===== src/rtl/pc_sequencer_if.sv =====
// rtl/pc_sequencer_if.sv - control/table/status bundle between decoder and pc_sequencer
interface pc_sequencer_if #(
    parameter int PC_W   = 12,
    parameter int JPTR_W = 5
);
    logic              start;
    logic              stall;
    logic              jen;
    logic              cond;
    logic              call;
    logic              ret;
    logic              halt;
    logic [JPTR_W-1:0] jptr;
    logic              lut_we;
    logic [JPTR_W-1:0] lut_waddr;
    logic [PC_W-1:0]   lut_wdata;
    logic [PC_W-1:0]   pc;
    logic              busy;
    logic              done;
    logic              err;

    modport master (
        output start, stall, jen, cond, call, ret, halt, jptr,
        output lut_we, lut_waddr, lut_wdata,
        input  pc, busy, done, err
    );

    modport slave (
        input  start, stall, jen, cond, call, ret, halt, jptr,
        input  lut_we, lut_waddr, lut_wdata,
        output pc, busy, done, err
    );
endinterface


===== src/rtl/pc_sequencer.sv =====
// rtl/pc_sequencer.sv - program-counter sequencer with jump table and call/return stack
module pc_sequencer #(
    parameter int PC_W        = 12,
    parameter int JPTR_W      = 5,
    parameter int PROG_LEN    = 200,
    parameter int STACK_DEPTH = 4
) (
    input  logic          clk,
    input  logic          reset,
    pc_sequencer_if.slave bus
);
    localparam int              SP_W    = $clog2(STACK_DEPTH + 1);
    localparam int              N_TBL   = 1 << JPTR_W;
    localparam int              N_STK   = 1 << SP_W;
    localparam logic [PC_W:0]   LEN     = (PC_W + 1)'(PROG_LEN);
    localparam logic [SP_W-1:0] SP_FULL = SP_W'(STACK_DEPTH);

    typedef enum logic [1:0] {IDLE, RUN, DONE, ERR} state_t;

    state_t          state, nxt_state;
    logic [PC_W-1:0] pc_r, nxt_pc;
    logic [SP_W-1:0] sp, nxt_sp, sp_dec;
    logic            push;
    logic            adv;
    logic            busy_r, done_r, err_r;
    logic [PC_W:0]   pc_inc, cand;
    logic [PC_W-1:0] tgt;
    logic [PC_W-1:0] tbl [N_TBL];
    logic [PC_W-1:0] stk [N_STK];

    // One extra bit so the end-of-program compare never sees a wrapped PC.
    assign pc_inc = {1'b0, pc_r} + (PC_W + 1)'(1);
    assign tgt    = tbl[bus.jptr];
    assign sp_dec = sp - SP_W'(1);

    always_comb begin
        nxt_state = state;
        nxt_pc    = pc_r;
        nxt_sp    = sp;
        push      = 1'b0;
        adv       = 1'b0;
        cand      = '0;
        case (state)
            RUN: begin
                if (!bus.stall) begin
                    if (bus.halt) begin
                        nxt_state = DONE;
                    end else if (bus.ret) begin
                        if (sp == '0) begin
                            nxt_state = ERR;
                        end else begin
                            adv    = 1'b1;
                            cand   = {1'b0, stk[sp_dec]};
                            nxt_sp = sp_dec;
                        end
                    end else if (bus.call) begin
                        if (sp == SP_FULL) begin
                            nxt_state = ERR;
                        end else begin
                            adv    = 1'b1;
                            cand   = {1'b0, tgt};
                            nxt_sp = sp + SP_W'(1);
                            push   = 1'b1;
                        end
                    end else if (bus.jen && bus.cond) begin
                        adv  = 1'b1;
                        cand = {1'b0, tgt};
                    end else begin
                        adv  = 1'b1;
                        cand = pc_inc;
                    end
                    // An out-of-range target ends the program without touching pc or stack.
                    if (adv) begin
                        if (cand >= LEN) begin
                            nxt_state = DONE;
                            nxt_sp    = sp;
                            push      = 1'b0;
                        end else begin
                            nxt_pc = cand[PC_W-1:0];
                        end
                    end
                end
            end
            default: begin
                if (bus.start) begin
                    nxt_state = RUN;
                    nxt_pc    = '0;
                    nxt_sp    = '0;
                end
            end
        endcase
    end

    always_ff @(posedge clk or negedge reset) begin
        if (!reset) begin
            state  <= IDLE;
            pc_r   <= '0;
            sp     <= '0;
            busy_r <= 1'b0;
            done_r <= 1'b0;
            err_r  <= 1'b0;
        end else begin
            state  <= nxt_state;
            pc_r   <= nxt_pc;
            sp     <= nxt_sp;
            busy_r <= (nxt_state == RUN);
            done_r <= (nxt_state == DONE) || (nxt_state == ERR);
            err_r  <= (nxt_state == ERR);
        end
    end

    // Stack contents survive restarts; only sp is reset.
    always_ff @(posedge clk) begin
        if (push) begin
            stk[sp] <= pc_inc[PC_W-1:0];
        end
    end

    always_ff @(posedge clk or negedge reset) begin
        if (!reset) begin
            for (int i = 0; i < N_TBL; i++) begin
                tbl[i] <= '0;
            end
        end else if (bus.lut_we) begin
            tbl[bus.lut_waddr] <= bus.lut_wdata;
        end
    end

    assign bus.pc   = pc_r;
    assign bus.busy = busy_r;
    assign bus.done = done_r;
    assign bus.err  = err_r;
endmodule


===== src/flat_wrapper.sv =====
// flat-port wrapper written by rule: the top's interface ports become plain ports
module pc_sequencer_flat 
#(
    parameter int PC_W        = 12,
    parameter int JPTR_W      = 5,
    parameter int PROG_LEN    = 200,
    parameter int STACK_DEPTH = 4
)
  (clk, reset, bus_start, bus_stall, bus_jen, bus_cond, bus_call, bus_ret, bus_halt, bus_jptr, bus_lut_we, bus_lut_waddr, bus_lut_wdata, bus_pc, bus_busy, bus_done, bus_err);
  pc_sequencer_if #(.PC_W(PC_W), .JPTR_W(JPTR_W)) bus_i ();
  input  logic clk;
  input  logic reset;
  input wire logic [$bits(bus_i.start)-1:0] bus_start;
  input wire logic [$bits(bus_i.stall)-1:0] bus_stall;
  input wire logic [$bits(bus_i.jen)-1:0] bus_jen;
  input wire logic [$bits(bus_i.cond)-1:0] bus_cond;
  input wire logic [$bits(bus_i.call)-1:0] bus_call;
  input wire logic [$bits(bus_i.ret)-1:0] bus_ret;
  input wire logic [$bits(bus_i.halt)-1:0] bus_halt;
  input wire logic [$bits(bus_i.jptr)-1:0] bus_jptr;
  input wire logic [$bits(bus_i.lut_we)-1:0] bus_lut_we;
  input wire logic [$bits(bus_i.lut_waddr)-1:0] bus_lut_waddr;
  input wire logic [$bits(bus_i.lut_wdata)-1:0] bus_lut_wdata;
  output wire logic [$bits(bus_i.pc)-1:0] bus_pc;
  output wire logic [$bits(bus_i.busy)-1:0] bus_busy;
  output wire logic [$bits(bus_i.done)-1:0] bus_done;
  output wire logic [$bits(bus_i.err)-1:0] bus_err;
  assign bus_i.start = bus_start;
  assign bus_i.stall = bus_stall;
  assign bus_i.jen = bus_jen;
  assign bus_i.cond = bus_cond;
  assign bus_i.call = bus_call;
  assign bus_i.ret = bus_ret;
  assign bus_i.halt = bus_halt;
  assign bus_i.jptr = bus_jptr;
  assign bus_i.lut_we = bus_lut_we;
  assign bus_i.lut_waddr = bus_lut_waddr;
  assign bus_i.lut_wdata = bus_lut_wdata;
  assign bus_pc = bus_i.pc;
  assign bus_busy = bus_i.busy;
  assign bus_done = bus_i.done;
  assign bus_err = bus_i.err;
  pc_sequencer #(.PC_W(PC_W), .JPTR_W(JPTR_W), .PROG_LEN(PROG_LEN), .STACK_DEPTH(STACK_DEPTH)) u_core (.clk(clk), .reset(reset), .bus(bus_i));
endmodule

===== config.mk =====
export PLATFORM = ihp-sg13g2
export DESIGN_NAME = pc_sequencer_flat
export DESIGN_NICKNAME = d
export VERILOG_FILES = /design/src/rtl/pc_sequencer_if.sv /design/src/rtl/pc_sequencer.sv /design/src/flat_wrapper.sv
export SDC_FILE = /design/constraint.sdc
export NUM_CORES = 1
export LEC_CHECK = 0
export ABC_AREA = 1
export BUFFER_PORTS_ARGS = -buffer_cell sg13g2_buf_2
export CELL_PAD_IN_SITES_DETAIL_PLACEMENT = 1
export CELL_PAD_IN_SITES_GLOBAL_PLACEMENT = 1
export CORE_MARGIN = 24
export CORE_UTILIZATION = 54
export CTS_BUF_LIST = sg13g2_buf_4 sg13g2_buf_8
export DETAILED_ROUTE_END_ITERATION = 8
export PLACE_DENSITY_LB_ADDON = 0.12
export RECOVER_POWER = 25
export SLEW_MARGIN = 15
export SYNTH_ARGS = -nofsm -noshare
export SYNTH_HDL_FRONTEND = slang
export SYNTH_SLANG_ARGS = --single-unit
export TNS_END_PERCENT = 5

===== constraint.sdc =====
create_clock -name clk -period 4.95 [get_ports clk]
set_input_delay 0.2475 -clock clk [delete_from_list [all_inputs] [get_ports clk]]
set_output_delay 0.2475 -clock clk [all_outputs]
set_load 0.005 [all_outputs]

* After elaboration in Yosys (flattened, before gate mapping)
Memory sizes are Yosys's and may differ from the RTL's. Cells that the tools add are included. W data, S select, Z words.
Word-level totals: bits in registers 404, memory bits (writable) 96, input port bits 32, word-level logic and storage cells 119, memories kept 1
Memory list:
- u_core.stk | words 8, width 12, rd ports 1, clocked after Yosys merged registers in 0, write ports 1, line pc_sequencer.sv:29 | logic [PC_W-1:0] stk [N_STK];
Operators by class: $add $sub $neg 3, $lt $le $gt $ge 4, eq/ne operators 9, multiplexer cells 55, bitwise operators 2, reduce and logical (&&, ||, !) cells 7
Operators with widths (number):
- $bwmux W384 | 1
- $mux W12 | 10
- $mux W13 | 6
- $bmux W12 S5 | 1
- $demux W12 S5 | 1
- $mux W3 | 10
- $mux W2 | 10
- $mux W1 | 16
- $add A12 B1 Y13 const B | 1
- $ge A13 B8 Y1 const B | 1
- $ge A6 B6 Y1 const B | 2
- $not A5 Y6 | 2
- $lt A6 B1 Y1 const B | 1
- $eq A2 B1 Y1 const B | 2
- $eq A2 B2 Y1 const B | 2
- $ne A2 B2 Y1 const B | 2
- $reduce_and A4 Y1 | 1
- $add A3 B1 Y3 const B | 1
- $eq A3 B3 Y1 const B | 1
- $logic_not A3 Y1 | 1
- $ne A3 B3 Y1 const B | 1
- $reduce_and A3 Y1 | 1
- $sub A3 B1 Y3 const B | 1
- $logic_and A1 B1 Y1 | 2
- other kinds (3) | 3

* Depth between registers and ports, before layout
Gate-level depths: netlist of the first run.
depth in word-level cells 17, gate-level depth with buffers 25, mapped depth without buffers 20

* Worst setup path after synthesis of the first run
No wires, ideal clock.
kind flip-flop to flip-flop, from register u_core.pc_r[0] (netlist: u_core.bus.pc[0]), to memory u_core.stk[1][2], library setup time 0.119 ns, data arrival time 1.928 ns, data required time 4.831 ns, slack 2.903 ns, stages on the path, launching flop included 24, buffers on the path 5, period minus slack after synthesis 2.047 ns, path through dfrbpq_1 buf_16 nand2_2 nor3_2 nand4_1 buf_4 nor3_2 nand2_2 nand2_2 nand2_2 nand2_2 nor2_2 nor2b_2 nand2_2 nor2_2 nand2_2 nand2_2 nand3_1 buf_4 nor3_1 buf_8 buf_8 nand3_1 nand2_2
Between the ends: longest elaborated chain between the ends 14
RTL lines:
- from (decl) | line pc_sequencer.sv:21 | logic [PC_W-1:0] pc_r, nxt_pc;
- from (signal assigned) | line pc_sequencer.sv:104 | pc_r <= nxt_pc;
- $add A12 B1 Y13 (*) | line pc_sequencer.sv:32 | assign pc_inc = {1'b0, pc_r} + (PC_W + 1)'(1);
- $mux W13 | line pc_sequencer.sv:65 | end else if (bus.jen && bus.cond) begin
- $mux W13 | line pc_sequencer.sv:56 | end else if (bus.call) begin
- $mux W13 | line pc_sequencer.sv:48 | end else if (bus.ret) begin
- $mux W13 | line pc_sequencer.sv:46 | if (bus.halt) begin
- $mux W13 | line pc_sequencer.sv:45 | if (!bus.stall) begin
- $mux W13 | line pc_sequencer.sv:43 | case (state)
- $ge A13 B8 Y1 | line pc_sequencer.sv:74 | if (cand >= LEN) begin
- $mux W1 | line pc_sequencer.sv:74
- $mux W1 | line pc_sequencer.sv:73 | if (adv) begin
- $mux W1 | line pc_sequencer.sv:45
- $mux W1 | line pc_sequencer.sv:43
- $mux W1 | line pc_sequencer.sv:114 | if (push) begin
- $mux W1 (implied by the code) | line pc_sequencer.sv:115 | stk[sp] <= pc_inc[PC_W-1:0];
- to (decl) | line pc_sequencer.sv:29
Every way passes the cells marked *; elsewhere a longest branch is shown, timed or not. The select of a mux whose other input is x is not followed.

* Worst setup path after layout of the first run
from register u_core.pc_r[0] (netlist: u_core.bus.pc[0]), to memory u_core.stk[6][8]
The elaborated chain is that of the path after synthesis.

==> out/results.txt, run 1 <==
Outcome -> finished, violations left
Failing checks -> fanout limit
Fin. Hold Viols -> 0
Initial Util -> 0.5514
Port Buf Inserts -> 46
# hold bufs at CTS -> 0
Worst Skew -> 0.008903 ns
Max IR drop VDD -> 5.045 mV
Avg Cell Area, Syn -> 15.28 um2
Metal3 Use GR -> 0.1897
Fmax -> 301.9 MHz
Initial antenna violation count -> 0
Number of global-route vias before repair -> 21609
Worst Setup Slack post-DPL -> 1.238 ns
CTS tree -> done
Worst-path maximum fanout -> 8
Startpoint class of the critical path -> register
DIE HEIGHT -> 333.4 um
Cell Area, Synth -> 43980 um2
Combinational Power Share -> 0.133
H-tree depth -> 4
RePlAce Congestion -> 0.4786
Post-route cell area -> 46530 um2
Synth top cells by count -> nand2_1 (690), o21ai_1 (527), dfrbpq_1 (475)
Sw frac -> 0.2161
Most common cell in the netlist -> nand2_1
Final setup violation count -> 0
Area Growth Syn to Fin -> 5.797%
Die width -> 333.4 um
Netlist cell types -> 33
Number of clock sinks -> 475
Power Density -> 211.2 nW/um2
Row Count -> 74
Setup TNS -> 0 ns
Post-route minimum period -> 3.312 ns
Synth warnings -> 2
Final slew viol count -> 0
WP data arrival -> 3.54 ns
Antenna diodes -> 0
Fraction of the yosys area taken by sequential cells -> 0.5291
Switching power of the nets -> 2124 uW
Clock buffer depth -> 3
Placed cell area -> 44630 um2
Clk slew on worst S/H paths -> 0.03 ns
Pint -> 7702 uW
Core footprint -> 79750 um2
Vias per cell -> 6.651
Tapcells -> 0
CP endpoint kind -> register
Busiest grt layer -> Metal2
Seq pwr share -> 0.642
Top_reg_cell synth -> dfrbpq_1
Clock power share -> 0.224
Root Buffer -> buf_8
WHS Path Cells -> 4
Final worst slack -> 1.638 ns
Remaining DRCs -> 0
1st-pass router iterations -> 4
Crit path kind -> register to register
Total global-route track usage -> 0.1199
Max-fanout violation count -> 1
Largest net degree at the start of global routing -> 17
Final-stage net count -> 3201
HPWL after detailed placement -> 79820 um
RSZ-0062 raised after global routing -> no
Post-synthesis register bit count -> 475
Drt initial violations -> 1105
Metal2 usage -> 0.2970
WL/cell -> 32.67 um
Synth top area cells -> dfrbpq_1 (53%), nand2_1 (11%), o21ai_1 (11%)
Synth top area share -> 0.5291
Metal4 usage -> 0.003953
CTS resizes -> 0
Fraction of layout cells with a size suffix above 1 -> 0.07346
P_leak -> 1.989 uW
Worst-Skew Late Latency -> 0.35 ns
Vias -> 21098
Post-CTS Setup Inserts -> 0
Final Cycle Share -> 0.6691
Hold Path Class -> input port to register
Post-synth top area cell -> dfrbpq_1
Slew Limit Headroom -> 0.4804
Grt total ovfl -> 0
I/O pin cnt -> 47
Max Cap Viol -> 0
Post-DRT Antenna Nets -> 0
Routed WL -> 103600 um
Synth Instances -> 2878
TritonCTS Buffers -> 77
First-pass GRT wire length -> 158300 um
Worst Path Required -> 5.18 ns
Least-Margin Pin Slew -> 1.303 ns
FF-to-FF path depth -> 17
Die footprint -> 111100 um2
-- registers in the layout, indices dropped and copies added (netlist names) --
name,cells
u_core.state,1
u_core.bus.pc,12
u_core.stk,72
u_core.sp,3
u_core.bus.err,1
u_core.bus.done,1
u_core.bus.busy,1
u_core.tbl,384
-- cell type report --
| class | instances | area, um2 |
|---|---|---|
| multi-input combinational | 1965 | 16830 |
| timing repair buffer | 417 | 3086 |
| clock buffer | 81 | 1911 |
| inverter | 161 | 896.3 |
| sequential | 475 | 23270 |
| clock inverter | 1 | 10.89 |
| fill | 5393 | 33230 |
| tie | 72 | 522.5 |
-- power by group through the flow --
stage	registers (uW)	clock network [uW]	logic, uW
floorplan	6260	0	971
global placement	6340	0	1230
detailed placement	6360	0	1290
CTS	6310	2200	1300
global route	6360	2350	1460
finish	6310	2200	1310
-- routing by layer --
metal	share of wire	vias to the layer above	routed length (um)
Metal5	0.000039	-	4
Metal4	0.031	2	3226
Metal3	0.44	441	45930
Metal2	0.53	10324	54470
Metal1	-	10331	-
-- stage by stage --
stage / hold WS (ns) / total power (uW) / util / instances
2_1_floorplan: 0.2629 / 7234 / - / 2949
3_3_place_gp: 0.2752 / 7571 / 0.5597 / 3090
3_5_place_dp: 0.2789 / 7646 / 0.5597 / 3090
4_1_cts: 0.08897 / 9812 / 0.5837 / 3172
5_1_grt: 0.09975 / 10170 / 0.5834 / 3172
6_report: 0.1312 / 9827 / 0.5834 / 3172
-- cell families after synthesis --
family	Yosys count	share of synthesized area
flops	475	0.5291
mux	1	0.0004126
buf+inv	437	0.08800
xor+xnor	4	0.001320
other cells	1	0.0001650
simple gates	1280	0.2394
compound gates	680	0.1416
-- worst max-delay path: stages, from the launching register on --
cell and delay, ns:
dfrbpq_1 0.37, nand2_2 0.15, nor3_2 0.19, nand4_1 0.32, and2_1 0.28, inv_1 0.17
a21oi_1 0.10, a21oi_1 0.13, nor2_1 0.07, nand2_1 0.05, nand2_2 0.07, nand2_2 0.04
nand3_1 0.17, nor3_1 0.41, buf_1 0.24, buf_1 0.21, nand3_1 0.15, nand2_2 0.06
-- path summary, 6_finish.rpt --
kind                                  startpoint          endpoint  slack (ns)
min in group asynchronous                  reset  u_core.bus.pc[7]        0.51
worst max register to register  u_core.bus.pc[0]  u_core.stk[6][8]        1.64
worst min register to register    u_core.tbl[93]    u_core.tbl[93]        0.29
max in group asynchronous                  reset    u_core.tbl[41]        3.21
worst max-delay path            u_core.bus.pc[0]  u_core.stk[6][8]        1.64
worst min-delay path                   bus_start    u_core.bus.err        0.13
-- cells in the final DEF, fill, tap and decap left out --
| master | synthesis | routed |
|---|---|---|
| nor3_2 | 2 | 2 |
| nor4_1 | 2 | 2 |
| o21ai_1 | 527 | 527 |
| a221oi_1 | 7 | 7 |
| xnor2_1 | 2 | 2 |
| tiehi | 1 | 72 |
| buf_8 | 20 | 81 |
| buf_2 | 37 | 33 |
| nor2b_1 | 4 | 4 |
| inv_1 | 150 | 150 |
| nand2_1 | 690 | 690 |
| nand3_1 | 287 | 287 |
| buf_1 | 182 | 384 |
| inv_2 | 11 | 11 |
| nor3_1 | 21 | 21 |
| dfrbpq_1 | 475 | 475 |
| nand4_1 | 7 | 7 |
| nor2_1 | 60 | 60 |
| nand2_2 | 96 | 96 |
| nand2b_1 | 86 | 86 |
| mux2_1 | 1 | 1 |
| nor2_2 | 7 | 7 |
| xor2_1 | 2 | 2 |
| a21o_1 | 2 | 2 |
| and2_1 | 2 | 2 |
| nor2b_2 | 1 | 1 |
| inv_4 | 0 | 1 |
| a21oi_1 | 137 | 137 |
| a22oi_1 | 7 | 7 |
| nand2b_2 | 1 | 1 |
| and3_1 | 1 | 1 |
| nand3b_1 | 13 | 13 |
Note: power is estimated with default switching activity, not from simulation.
==> run 2, diff against run 1 <==
--- a/config.mk
+++ b/config.mk
@@ -5,7 +5,7 @@
 export SDC_FILE = /design/constraint.sdc
 export NUM_CORES = 1
 export LEC_CHECK = 0
-export ABC_AREA = 1
+export ABC_AREA = 0
 export BUFFER_PORTS_ARGS = -buffer_cell sg13g2_buf_2
 export CELL_PAD_IN_SITES_DETAIL_PLACEMENT = 1
 export CELL_PAD_IN_SITES_GLOBAL_PLACEMENT = 1
==> constraint.sdc (replaced) <==
create_clock -name clk -period 3.4 [get_ports clk]
set_input_delay 0.17 -clock clk [delete_from_list [all_inputs] [get_ports clk]]
set_output_delay 0.17 -clock clk [all_outputs]
set_load 0.005 [all_outputs]
==> run 2 against run 1 <==
The run still ends with fanout limit unresolved. Total power rose by 41%. Global-route usage fell by 1.6 points. First-iteration DRC count fell by 41%.
==> out/results.txt, run 2 <==
Outcome -> finished, violations left (unchanged)
Failing checks -> fanout limit (unchanged)
Clock buffer depth -> 3 (unchanged)
Netlist cell types -> 40 (was 33)
Pint -> 11410 uW (was 7702 uW)
Seq pwr share -> 0.653 (was 0.642)
Sw frac -> 0.1782 (was 0.2161)
Post-DRT Antenna Nets -> 0 (unchanged)
Metal4 wire len -> 1298 um (was 3226 um)
Worst Path Required -> 3.62 ns (was 5.18 ns)
1st-pass router iterations -> 5 (was 4)
R2R setup slack -> 0.65 ns (was 1.64 ns)
Register area -> 23270 um2 (unchanged)
Largest register FFs -> 384 (unchanged)
Setup TNS -> 0 ns (unchanged)
FF-to-FF End -> u_core.stk[2][2] (was u_core.stk[6][8])
Max Cap Viol -> 0 (unchanged)
Crit-path max cell delay -> 0.47 ns (was 0.41 ns)
Synth top cells by count -> mux2_1 (543), dfrbpq_1 (475), buf_1 (111) (was nand2_1 (690), o21ai_1 (527), dfrbpq_1 (475))
DIE HEIGHT -> 327.8 um (was 333.4 um)
CTS tree -> done (unchanged)
Routed WL -> 85750 um (was 103600 um)
Antenna diodes -> 0 (unchanged)
RePlAce Congestion -> 0.5102 (was 0.4786)
Fin. Hold Viols -> 0 (unchanged)
Core footprint -> 77090 um2 (was 79750 um2)
TritonCTS Buffers -> 77 (unchanged)
Synth warnings -> 2 (unchanged)
Metal3 wire len -> 39270 um (was 45930 um)
Tapcells -> 0 (unchanged)
Clock power share -> 0.231 (was 0.224)
Max IR drop VDD -> 3.211 mV (was 5.045 mV)
WHS Path Cells -> 2 (was 4)
Fillers -> 4263 (was 5393)
Number of global-route vias before repair -> 15814 (was 21609)
Port Buf Inserts -> 46 (unchanged)
Finished Layout Cells -> 1954 (was 3172)
CP max-delay cell -> xor2_1 (was nor3_1)
Most common cell in the netlist -> mux2_1 (was nand2_1)
Largest net degree at the start of global routing -> 17 (unchanged)
Fraction of layout cells with a size suffix above 1 -> 0.07728 (was 0.07346)
Die footprint -> 107500 um2 (was 111100 um2)
Vias -> 14228 (was 21098)
Remaining DRCs -> 0 (unchanged)
FF-to-FF path depth -> 11 (was 17)
Final Cycle Share -> 0.8100 (was 0.6691)
Initial Util -> 0.5485 (was 0.5514)
Worst Skew -> 0.01414 ns (was 0.008903 ns)
Final setup violation count -> 0 (unchanged)
Most common cell after layout, fill and taps aside -> mux2_1 (was nand2_1)
Crit path from -> u_core.bus.pc[0] (unchanged)
Hold Path Class -> input port to register (unchanged)
Post-route minimum period -> 2.754 ns (was 3.312 ns)
Least-Margin Pin Slew -> 1.038 ns (was 1.303 ns)
H-tree depth -> 4 (unchanged)
Die width -> 327.8 um (was 333.4 um)
Crit path kind -> register to register (unchanged)
Register with the most flip-flops -> u_core.tbl (unchanged)
Grt total ovfl -> 0 (unchanged)
Most frequent cells in the layout -> mux2_1 (543), dfrbpq_1 (475), buf_1 (238) (was nand2_1 (690), o21ai_1 (527), dfrbpq_1 (475))
Synth top area cells -> dfrbpq_1 (55%), mux2_1 (23%), mux4_1 (7.2%) (was dfrbpq_1 (53%), nand2_1 (11%), o21ai_1 (11%))
Cell Area, Synth -> 42280 um2 (was 43980 um2)
Worst path cell trace -> nand4_1, nor3_2, xor2_1, nor2_1, a221oi_1, nor2b_1, a22oi_1, buf_1, nand4_1, buf_1, mux2_1 (was nand2_2, nor3_2, nand4_1, and2_1, inv_1, a21oi_1, a21oi_1, nor2_1, nand2_1, nand2_2, nand2_2, nand3_1, nor3_1, buf_1, buf_1, nand3_1, nand2_2)
CP endpoint kind -> register (unchanged)
RSZ-0062 raised after global routing -> no (unchanged)
Area Growth Syn to Fin -> 5.832% (was 5.797%)
HPWL after detailed placement -> 64050 um (was 79820 um)
Crit path capture -> u_core.stk[2][2] (was u_core.stk[6][8])
Metal2 wire length -> 45140 um (was 54470 um)
Vias per cell -> 7.281 (was 6.651)
Post-synthesis register bit count -> 475 (unchanged)
Post-synth top area cell -> dfrbpq_1 (unchanged)
Number of clock sinks -> 475 (unchanged)
CTS resizes -> 0 (unchanged)
Power Density -> 310.5 nW/um2 (was 211.2 nW/um2)
I/O pin cnt -> 47 (unchanged)
Avg Cell Area, Syn -> 24.90 um2 (was 15.28 um2)
Clk slew on worst S/H paths -> 0.03 ns (about the same)
Total global-route track usage -> 0.1034 (was 0.1199)
Initial antenna violation count -> 1 (was 0)
Synth Instances -> 1698 (was 2878)
Root Buffer -> buf_8 (unchanged)
Worst-path maximum fanout -> 7 (was 8)
Fraction of the yosys area taken by sequential cells -> 0.5504 (was 0.5291)
WP data arrival -> 2.98 ns (was 3.54 ns)
Synth top area share -> 0.5504 (was 0.5291)
Final cell utilization of the core -> 0.5805 (was 0.5834)
Post-CTS Setup Inserts -> 0 (unchanged)
Drt initial violations -> 654 (was 1105)
Combinational Power Share -> 0.116 (was 0.133)
Switching power of the nets -> 2476 uW (was 2124 uW)
Startpoint class of the critical path -> register (unchanged)
WL/cell -> 43.88 um (was 32.67 um)
Fmax -> 363.1 MHz (was 301.9 MHz)
Footprint of the multi-input gates -> 16660 um2 (was 16830 um2)
Row Count -> 73 (was 74)
Inst Count DP -> 1869 (was 3090)
First-pass GRT wire length -> 126700 um (was 158300 um)
Worst-Skew Late Latency -> 0.35 ns (about the same)
Final slew viol count -> 0 (unchanged)
Reg2reg start -> u_core.bus.pc[0] (unchanged)
Top_reg_cell synth -> dfrbpq_1 (unchanged)
Final-stage net count -> 1981 (was 3201)
Slew Limit Headroom -> 0.5860 (was 0.4804)
Max-fanout violation count -> 1 (unchanged)
P_leak -> 2.159 uW (was 1.989 uW)
## run 2: worst max-delay path: cells and delay by family, from the launching register on
kind	cells	cell delay, ns
flip-flops	1	0.27
buffers and inverters	2	0.38
multiplexers	1	0.21
AO/OA/AOI/OAI	2	0.37
AND/OR/NAND/NOR	5	0.92
XOR/XNOR	1	0.47
## run 2: repair_timing
item                                   CTS  global route
endpoints found under the hold margin    0             2
setup endpoints to repair                0             0
hold buffers                             0             1
## run 2: per-stage QoR
step	power, uW	setup WS (ns)	area, um2	hold WS (ns)
after floorplan	10260	1.478	42800	0.2670
final	13890	0.6462	44750	0.05502
after global routing	14310	0.3739	44750	0.008453
after detailed placement	10750	0.5175	42800	0.2994
after global placement	10690	0.5887	42800	0.3002
after CTS	13910	0.6045	44740	0.006821
## run 2: area by class of cell
class / instances / area share
Timing Repair Buffer: 296 / 0.05064
Tie cell: 72 / 0.01168
Clock buffer: 82 / 0.04322
Sequential cell: 475 / 0.5200
Inverter: 16 / 0.001946
Multi-Input combinational cell: 1011 / 0.3722
Clock inverter: 2 / 0.0002433
## run 2: kinds of logic (layout without fill, tap and decap cells)
kind of cell	Yosys count	in the layout	share of synthesized area
buf+inv	211	396	0.05553
compound gates	119	119	0.03046
simple gates	253	253	0.05287
mux	623	623	0.3051
flops	475	475	0.5504
xor+xnor	16	16	0.005493
other cells	1	72	0.0001717
## run 2: worst min path at each step
stage	from	to	slack, ns
floorplan	reset	u_core.bus.busy	0.27
global placement	u_core.bus.pc[8]	u_core.bus.pc[8]	0.30
detailed placement	u_core.bus.pc[8]	u_core.bus.pc[8]	0.30
CTS	bus_lut_wdata[10]	u_core.tbl[202]	0.007
global route	bus_lut_wdata[8]	u_core.tbl[296]	0.008
finish	bus_lut_wdata[0]	u_core.tbl[348]	0.06
## run 2: per-layer routing
| metal | vias to the layer above | share of wire | track usage |
|---|---|---|---|
| Metal1 | 7009 | - | - |
| Metal2 | 7045 | 0.53 | 0.2487 |
| Metal3 | 170 | 0.46 | 0.1712 |
| Metal4 | 4 | 0.015 | 0.001386 |
| Metal5 | - | 0.00037 | 0 |
## run 2: power by group through the flow
stage                     combinational, uW  sequential [uW]  clock [uW]
after floorplan                        1240             9020           0
after global placement                 1570             9120           0
after detailed placement               1600             9140           0
after CTS                              1610             9070        3230
after global routing                   1750             9140        3430
final                                  1610             9080        3200
==> run 3, diff against run 2 <==
--- a/config.mk
+++ b/config.mk
@@ -5,12 +5,12 @@
 export SDC_FILE = /design/constraint.sdc
 export NUM_CORES = 1
 export LEC_CHECK = 0
-export ABC_AREA = 0
+export ABC_AREA = 1
 export BUFFER_PORTS_ARGS = -buffer_cell sg13g2_buf_2
 export CELL_PAD_IN_SITES_DETAIL_PLACEMENT = 1
 export CELL_PAD_IN_SITES_GLOBAL_PLACEMENT = 1
 export CORE_MARGIN = 24
-export CORE_UTILIZATION = 54
+export CORE_UTILIZATION = 51
 export CTS_BUF_LIST = sg13g2_buf_4 sg13g2_buf_8
 export DETAILED_ROUTE_END_ITERATION = 8
 export PLACE_DENSITY_LB_ADDON = 0.12
==> constraint.sdc (replaced) <==
create_clock -name clk -period 2.6 [get_ports clk]
set_input_delay 0.13 -clock clk [delete_from_list [all_inputs] [get_ports clk]]
set_output_delay 0.13 -clock clk [all_outputs]
set_load 0.005 [all_outputs]
==> run 3 against run 2 <==
The flow still finishes with violations (fanout limit). Clock-buffer cell count decreased by 1. Final cell count increased by 68%. Clock skew increased by 0.0034 ns. Via count increased by 50%. Fmax increased by 15%. Hold slack got worse by 0.0017 ns. Utilization decreased by 1.9 points. Critical endpoint is now u_core.bus.err. Largest cell class unchanged. Highest routed layer unchanged.
==> out/results.txt, run 3 (same netlist as run 1, synthesis figures left out) <==
Reg2reg start -> u_core.bus.pc[1] (was u_core.bus.pc[0])
Least-Margin Pin Slew -> 0.4820 ns (was 1.038 ns)
Failing checks -> fanout limit (unchanged)
Crit-path max cell delay -> 0.38 ns (was 0.47 ns)
Sw frac -> 0.2162 (was 0.1782)
Register with the most flip-flops -> u_core.tbl (unchanged)
TritonCTS Buffers -> 77 (unchanged)
Worst Path Required -> 2.85 ns (was 3.62 ns)
Vias -> 21316 (was 14228)
Final slew viol count -> 0 (unchanged)
CP max-delay cell -> dlygate4sd3_1 (was xor2_1)
CP endpoint kind -> register (unchanged)
Hold Path Class -> input port to register (unchanged)
Worst Skew -> 0.01758 ns (was 0.01414 ns)
Power Density -> 393.5 nW/um2 (was 310.5 nW/um2)
Area Growth Syn to Fin -> 9.010% (was 5.832%)
Largest net degree at the start of global routing -> 17 (unchanged)
I/O pin cnt -> 47 (unchanged)
Setup TNS -> 0 ns (unchanged)
Number of clock sinks -> 475 (unchanged)
Die footprint -> 116700 um2 (was 107500 um2)
Outcome -> finished, violations left (unchanged)
RePlAce Congestion -> 0.4803 (was 0.5102)
Core footprint -> 85360 um2 (was 77090 um2)
Post-route cell area -> 47940 um2 (was 44750 um2)
Remaining DRCs -> 0 (unchanged)
Final-stage net count -> 3310 (was 1981)
Startpoint class of the critical path -> register (unchanged)
WHS Path Cells -> 3 (was 2)
Antenna diodes -> 0 (unchanged)
P_leak -> 2.263 uW (was 2.159 uW)
Worst-Skew Late Latency -> 0.38 ns (was 0.35 ns)
Fraction of layout cells with a size suffix above 1 -> 0.1060 (was 0.07728)
Crit path max-delay family -> simple AND/OR/NAND/NOR gates (unchanged)
Min-delay src -> bus_lut_wdata[8] (was bus_lut_wdata[0])
CP Buf/Inv Count -> 3 (was 2)
Metal4 wire len -> 3326 um (was 1298 um)
Die width -> 341.7 um (was 327.8 um)
Post-DRT Antenna Nets -> 0 (unchanged)
First-pass GRT wire length -> 162600 um (was 126700 um)
Clock buffer depth -> 3 (unchanged)
Port Buf Inserts -> 46 (unchanged)
HPWL after detailed placement -> 83060 um (was 64050 um)
Root Buffer -> buf_8 (unchanged)
Switching power of the nets -> 4079 uW (was 2476 uW)
FF-to-FF path depth -> 21 (was 11)
Row Count -> 77 (was 73)
Clock power share -> 0.224 (was 0.231)
Final Cycle Share -> 0.9233 (was 0.8100)
Initial Util -> 0.5152 (was 0.5485)
Most frequent cells in the layout -> nand2_1 (690), o21ai_1 (527), dfrbpq_1 (475) (was mux2_1 (543), dfrbpq_1 (475), buf_1 (238))
Total global-route track usage -> 0.1195 (was 0.1034)
Final worst slack -> 0.1994 ns (was 0.6462 ns)
Worst path cell trace -> nand2_2, nor3_2, nand4_1, buf_4, nor3_2, nand2_2, nand2_2, nand2_2, nand2_2, nor2_2, nor2b_2, nand2_2, nor2_2, nand2_2, nand2_2, buf_1, and2_1, nand3_1, a21oi_1, dlygate4sd3_1, nor2_1 (was nand4_1, nor3_2, xor2_1, nor2_1, a221oi_1, nor2b_1, a22oi_1, buf_1, nand4_1, buf_1, mux2_1)
Worst Setup Slack post-DPL -> -0.1034 ns (was 0.5175 ns)
Vias per cell -> 6.495 (was 7.281)
WHS Endpoint -> u_core.tbl[236] (was u_core.tbl[348])
Final cell utilization of the core -> 0.5616 (was 0.5805)
Routed WL -> 107300 um (was 85750 um)
Number of global-route vias before repair -> 22179 (was 15814)
Combinational Power Share -> 0.140 (was 0.116)
Largest register FFs -> 384 (unchanged)
WP data arrival -> 2.65 ns (was 2.98 ns)
Max Cap Viol -> 0 (unchanged)
WL/cell -> 32.69 um (was 43.88 um)
Clk slew on worst S/H paths -> 0.04 ns (was 0.03 ns)
Crit path top cell by count -> nand2_2
Slew Limit Headroom -> 0.8078 (was 0.5860)
Most common cell after layout, fill and taps aside -> nand2_1 (was mux2_1)
Worst-path maximum fanout -> 4 (was 7)
Seq pwr share -> 0.636 (was 0.653)
Tapcells -> 0 (unchanged)
Fmax -> 416.6 MHz (was 363.1 MHz)
Fillers -> 5773 (was 4263)
Final setup violation count -> 0 (unchanged)
Crit path kind -> register to register (unchanged)
Grt total ovfl -> 0 (unchanged)
Pint -> 14780 uW (was 11410 uW)
Drt initial violations -> 1125 (was 654)
Initial antenna violation count -> 1 (unchanged)
Metal3 wire len -> 47200 um (was 39270 um)
RSZ-0062 raised after global routing -> no (unchanged)
Fin. Hold Viols -> 0 (unchanged)
Max-fanout violation count -> 1 (unchanged)
DIE HEIGHT -> 341.7 um (was 327.8 um)
Post-route minimum period -> 2.401 ns (was 2.754 ns)
Placed cell area -> 45880 um2 (was 42800 um2)
R2R setup slack -> 0.20 ns (was 0.65 ns)
CTS tree -> done (unchanged)
Max IR drop VDD -> 19.55 mV (was 3.211 mV)
H-tree depth -> 4 (unchanged)
Metal2 wire length -> 56690 um (was 45140 um)
1st-pass router iterations -> 5 (unchanged)
FF-to-FF End -> u_core.bus.err (was u_core.stk[2][2])
## run 3: power groups by stage
stage	logic, uW	registers (uW)	clock network (uW)
4_1_cts	2600	12000	4220
3_3_place_gp	2460	12100	0
5_1_grt	2950	12100	4500
2_1_floorplan	1850	11900	0
6_report	2630	12000	4230
3_5_place_dp	2570	12100	0
## run 3: worst max-delay path by stage
stage / to / slack, ns / start / cells past startpoint
6_report: u_core.bus.err / 0.20 / u_core.bus.pc[1] / 21
5_1_grt: u_core.bus.err / 0.01 / u_core.bus.pc[1] / 21
4_1_cts: u_core.stk[1][10] / 0.1 / u_core.bus.pc[1] / 21
3_5_place_dp: u_core.stk[1][10] / -0.10 / bus_jptr[0] / 23
3_3_place_gp: u_core.bus.pc[4] / 0.003 / bus_jptr[0] / 24
2_1_floorplan: u_core.stk[1][2] / 0.55 / u_core.bus.pc[0] / 23
## run 3: cell type report
class	count	area (um2)	area share
sequential	475	23270	0.4854
timing repair buffer	526	4483	0.09352
multi-input combinational	1965	16840	0.3513
tie	72	522.5	0.01090
clock buffer	81	1911	0.03985
inverter	161	898.1	0.01873
clock inverter	2	16.33	0.0003406
## run 3: routing by layer
| metal | part of all wire | GRT usage | up-vias |
|---|---|---|---|
| Metal1 | - | - | 10553 |
| Metal2 | 0.53 | 0.2971 | 10322 |
| Metal3 | 0.44 | 0.1886 | 434 |
| Metal4 | 0.031 | 0.003119 | 7 |
| Metal5 | 0.00069 | 0 | - |
## run 3: through the flow
| step | total power, uW | hold WS [ns] | std cells |
|---|---|---|---|
| floorplan | 13770 | 0.2270 | 2949 |
| global placement | 14520 | 0.2755 | 3190 |
| detailed placement | 14660 | 0.2795 | 3190 |
| CTS | 18830 | 0.008780 | 3279 |
| global route | 19530 | 0.01231 | 3282 |
| finish | 18860 | 0.05331 | 3282 |
## run 3: tightest hold or removal path: stages
cell and delay (ns):
buf_2 0.06, inv_1 0.11, o21ai_1 0.09
## run 3: repair_timing
| action | CTS | global route |
|---|---|---|
| setup buffers | 1 | 3 |
| pin swaps | 1 | 2 |
| setup endpoints to repair | 6 | 88 |
| hold endpoints to repair | 9 | 0 |
| gates cloned | 0 | 0 |
| resized for setup | 0 | 5 |
| hold buffers | 5 | 0 |
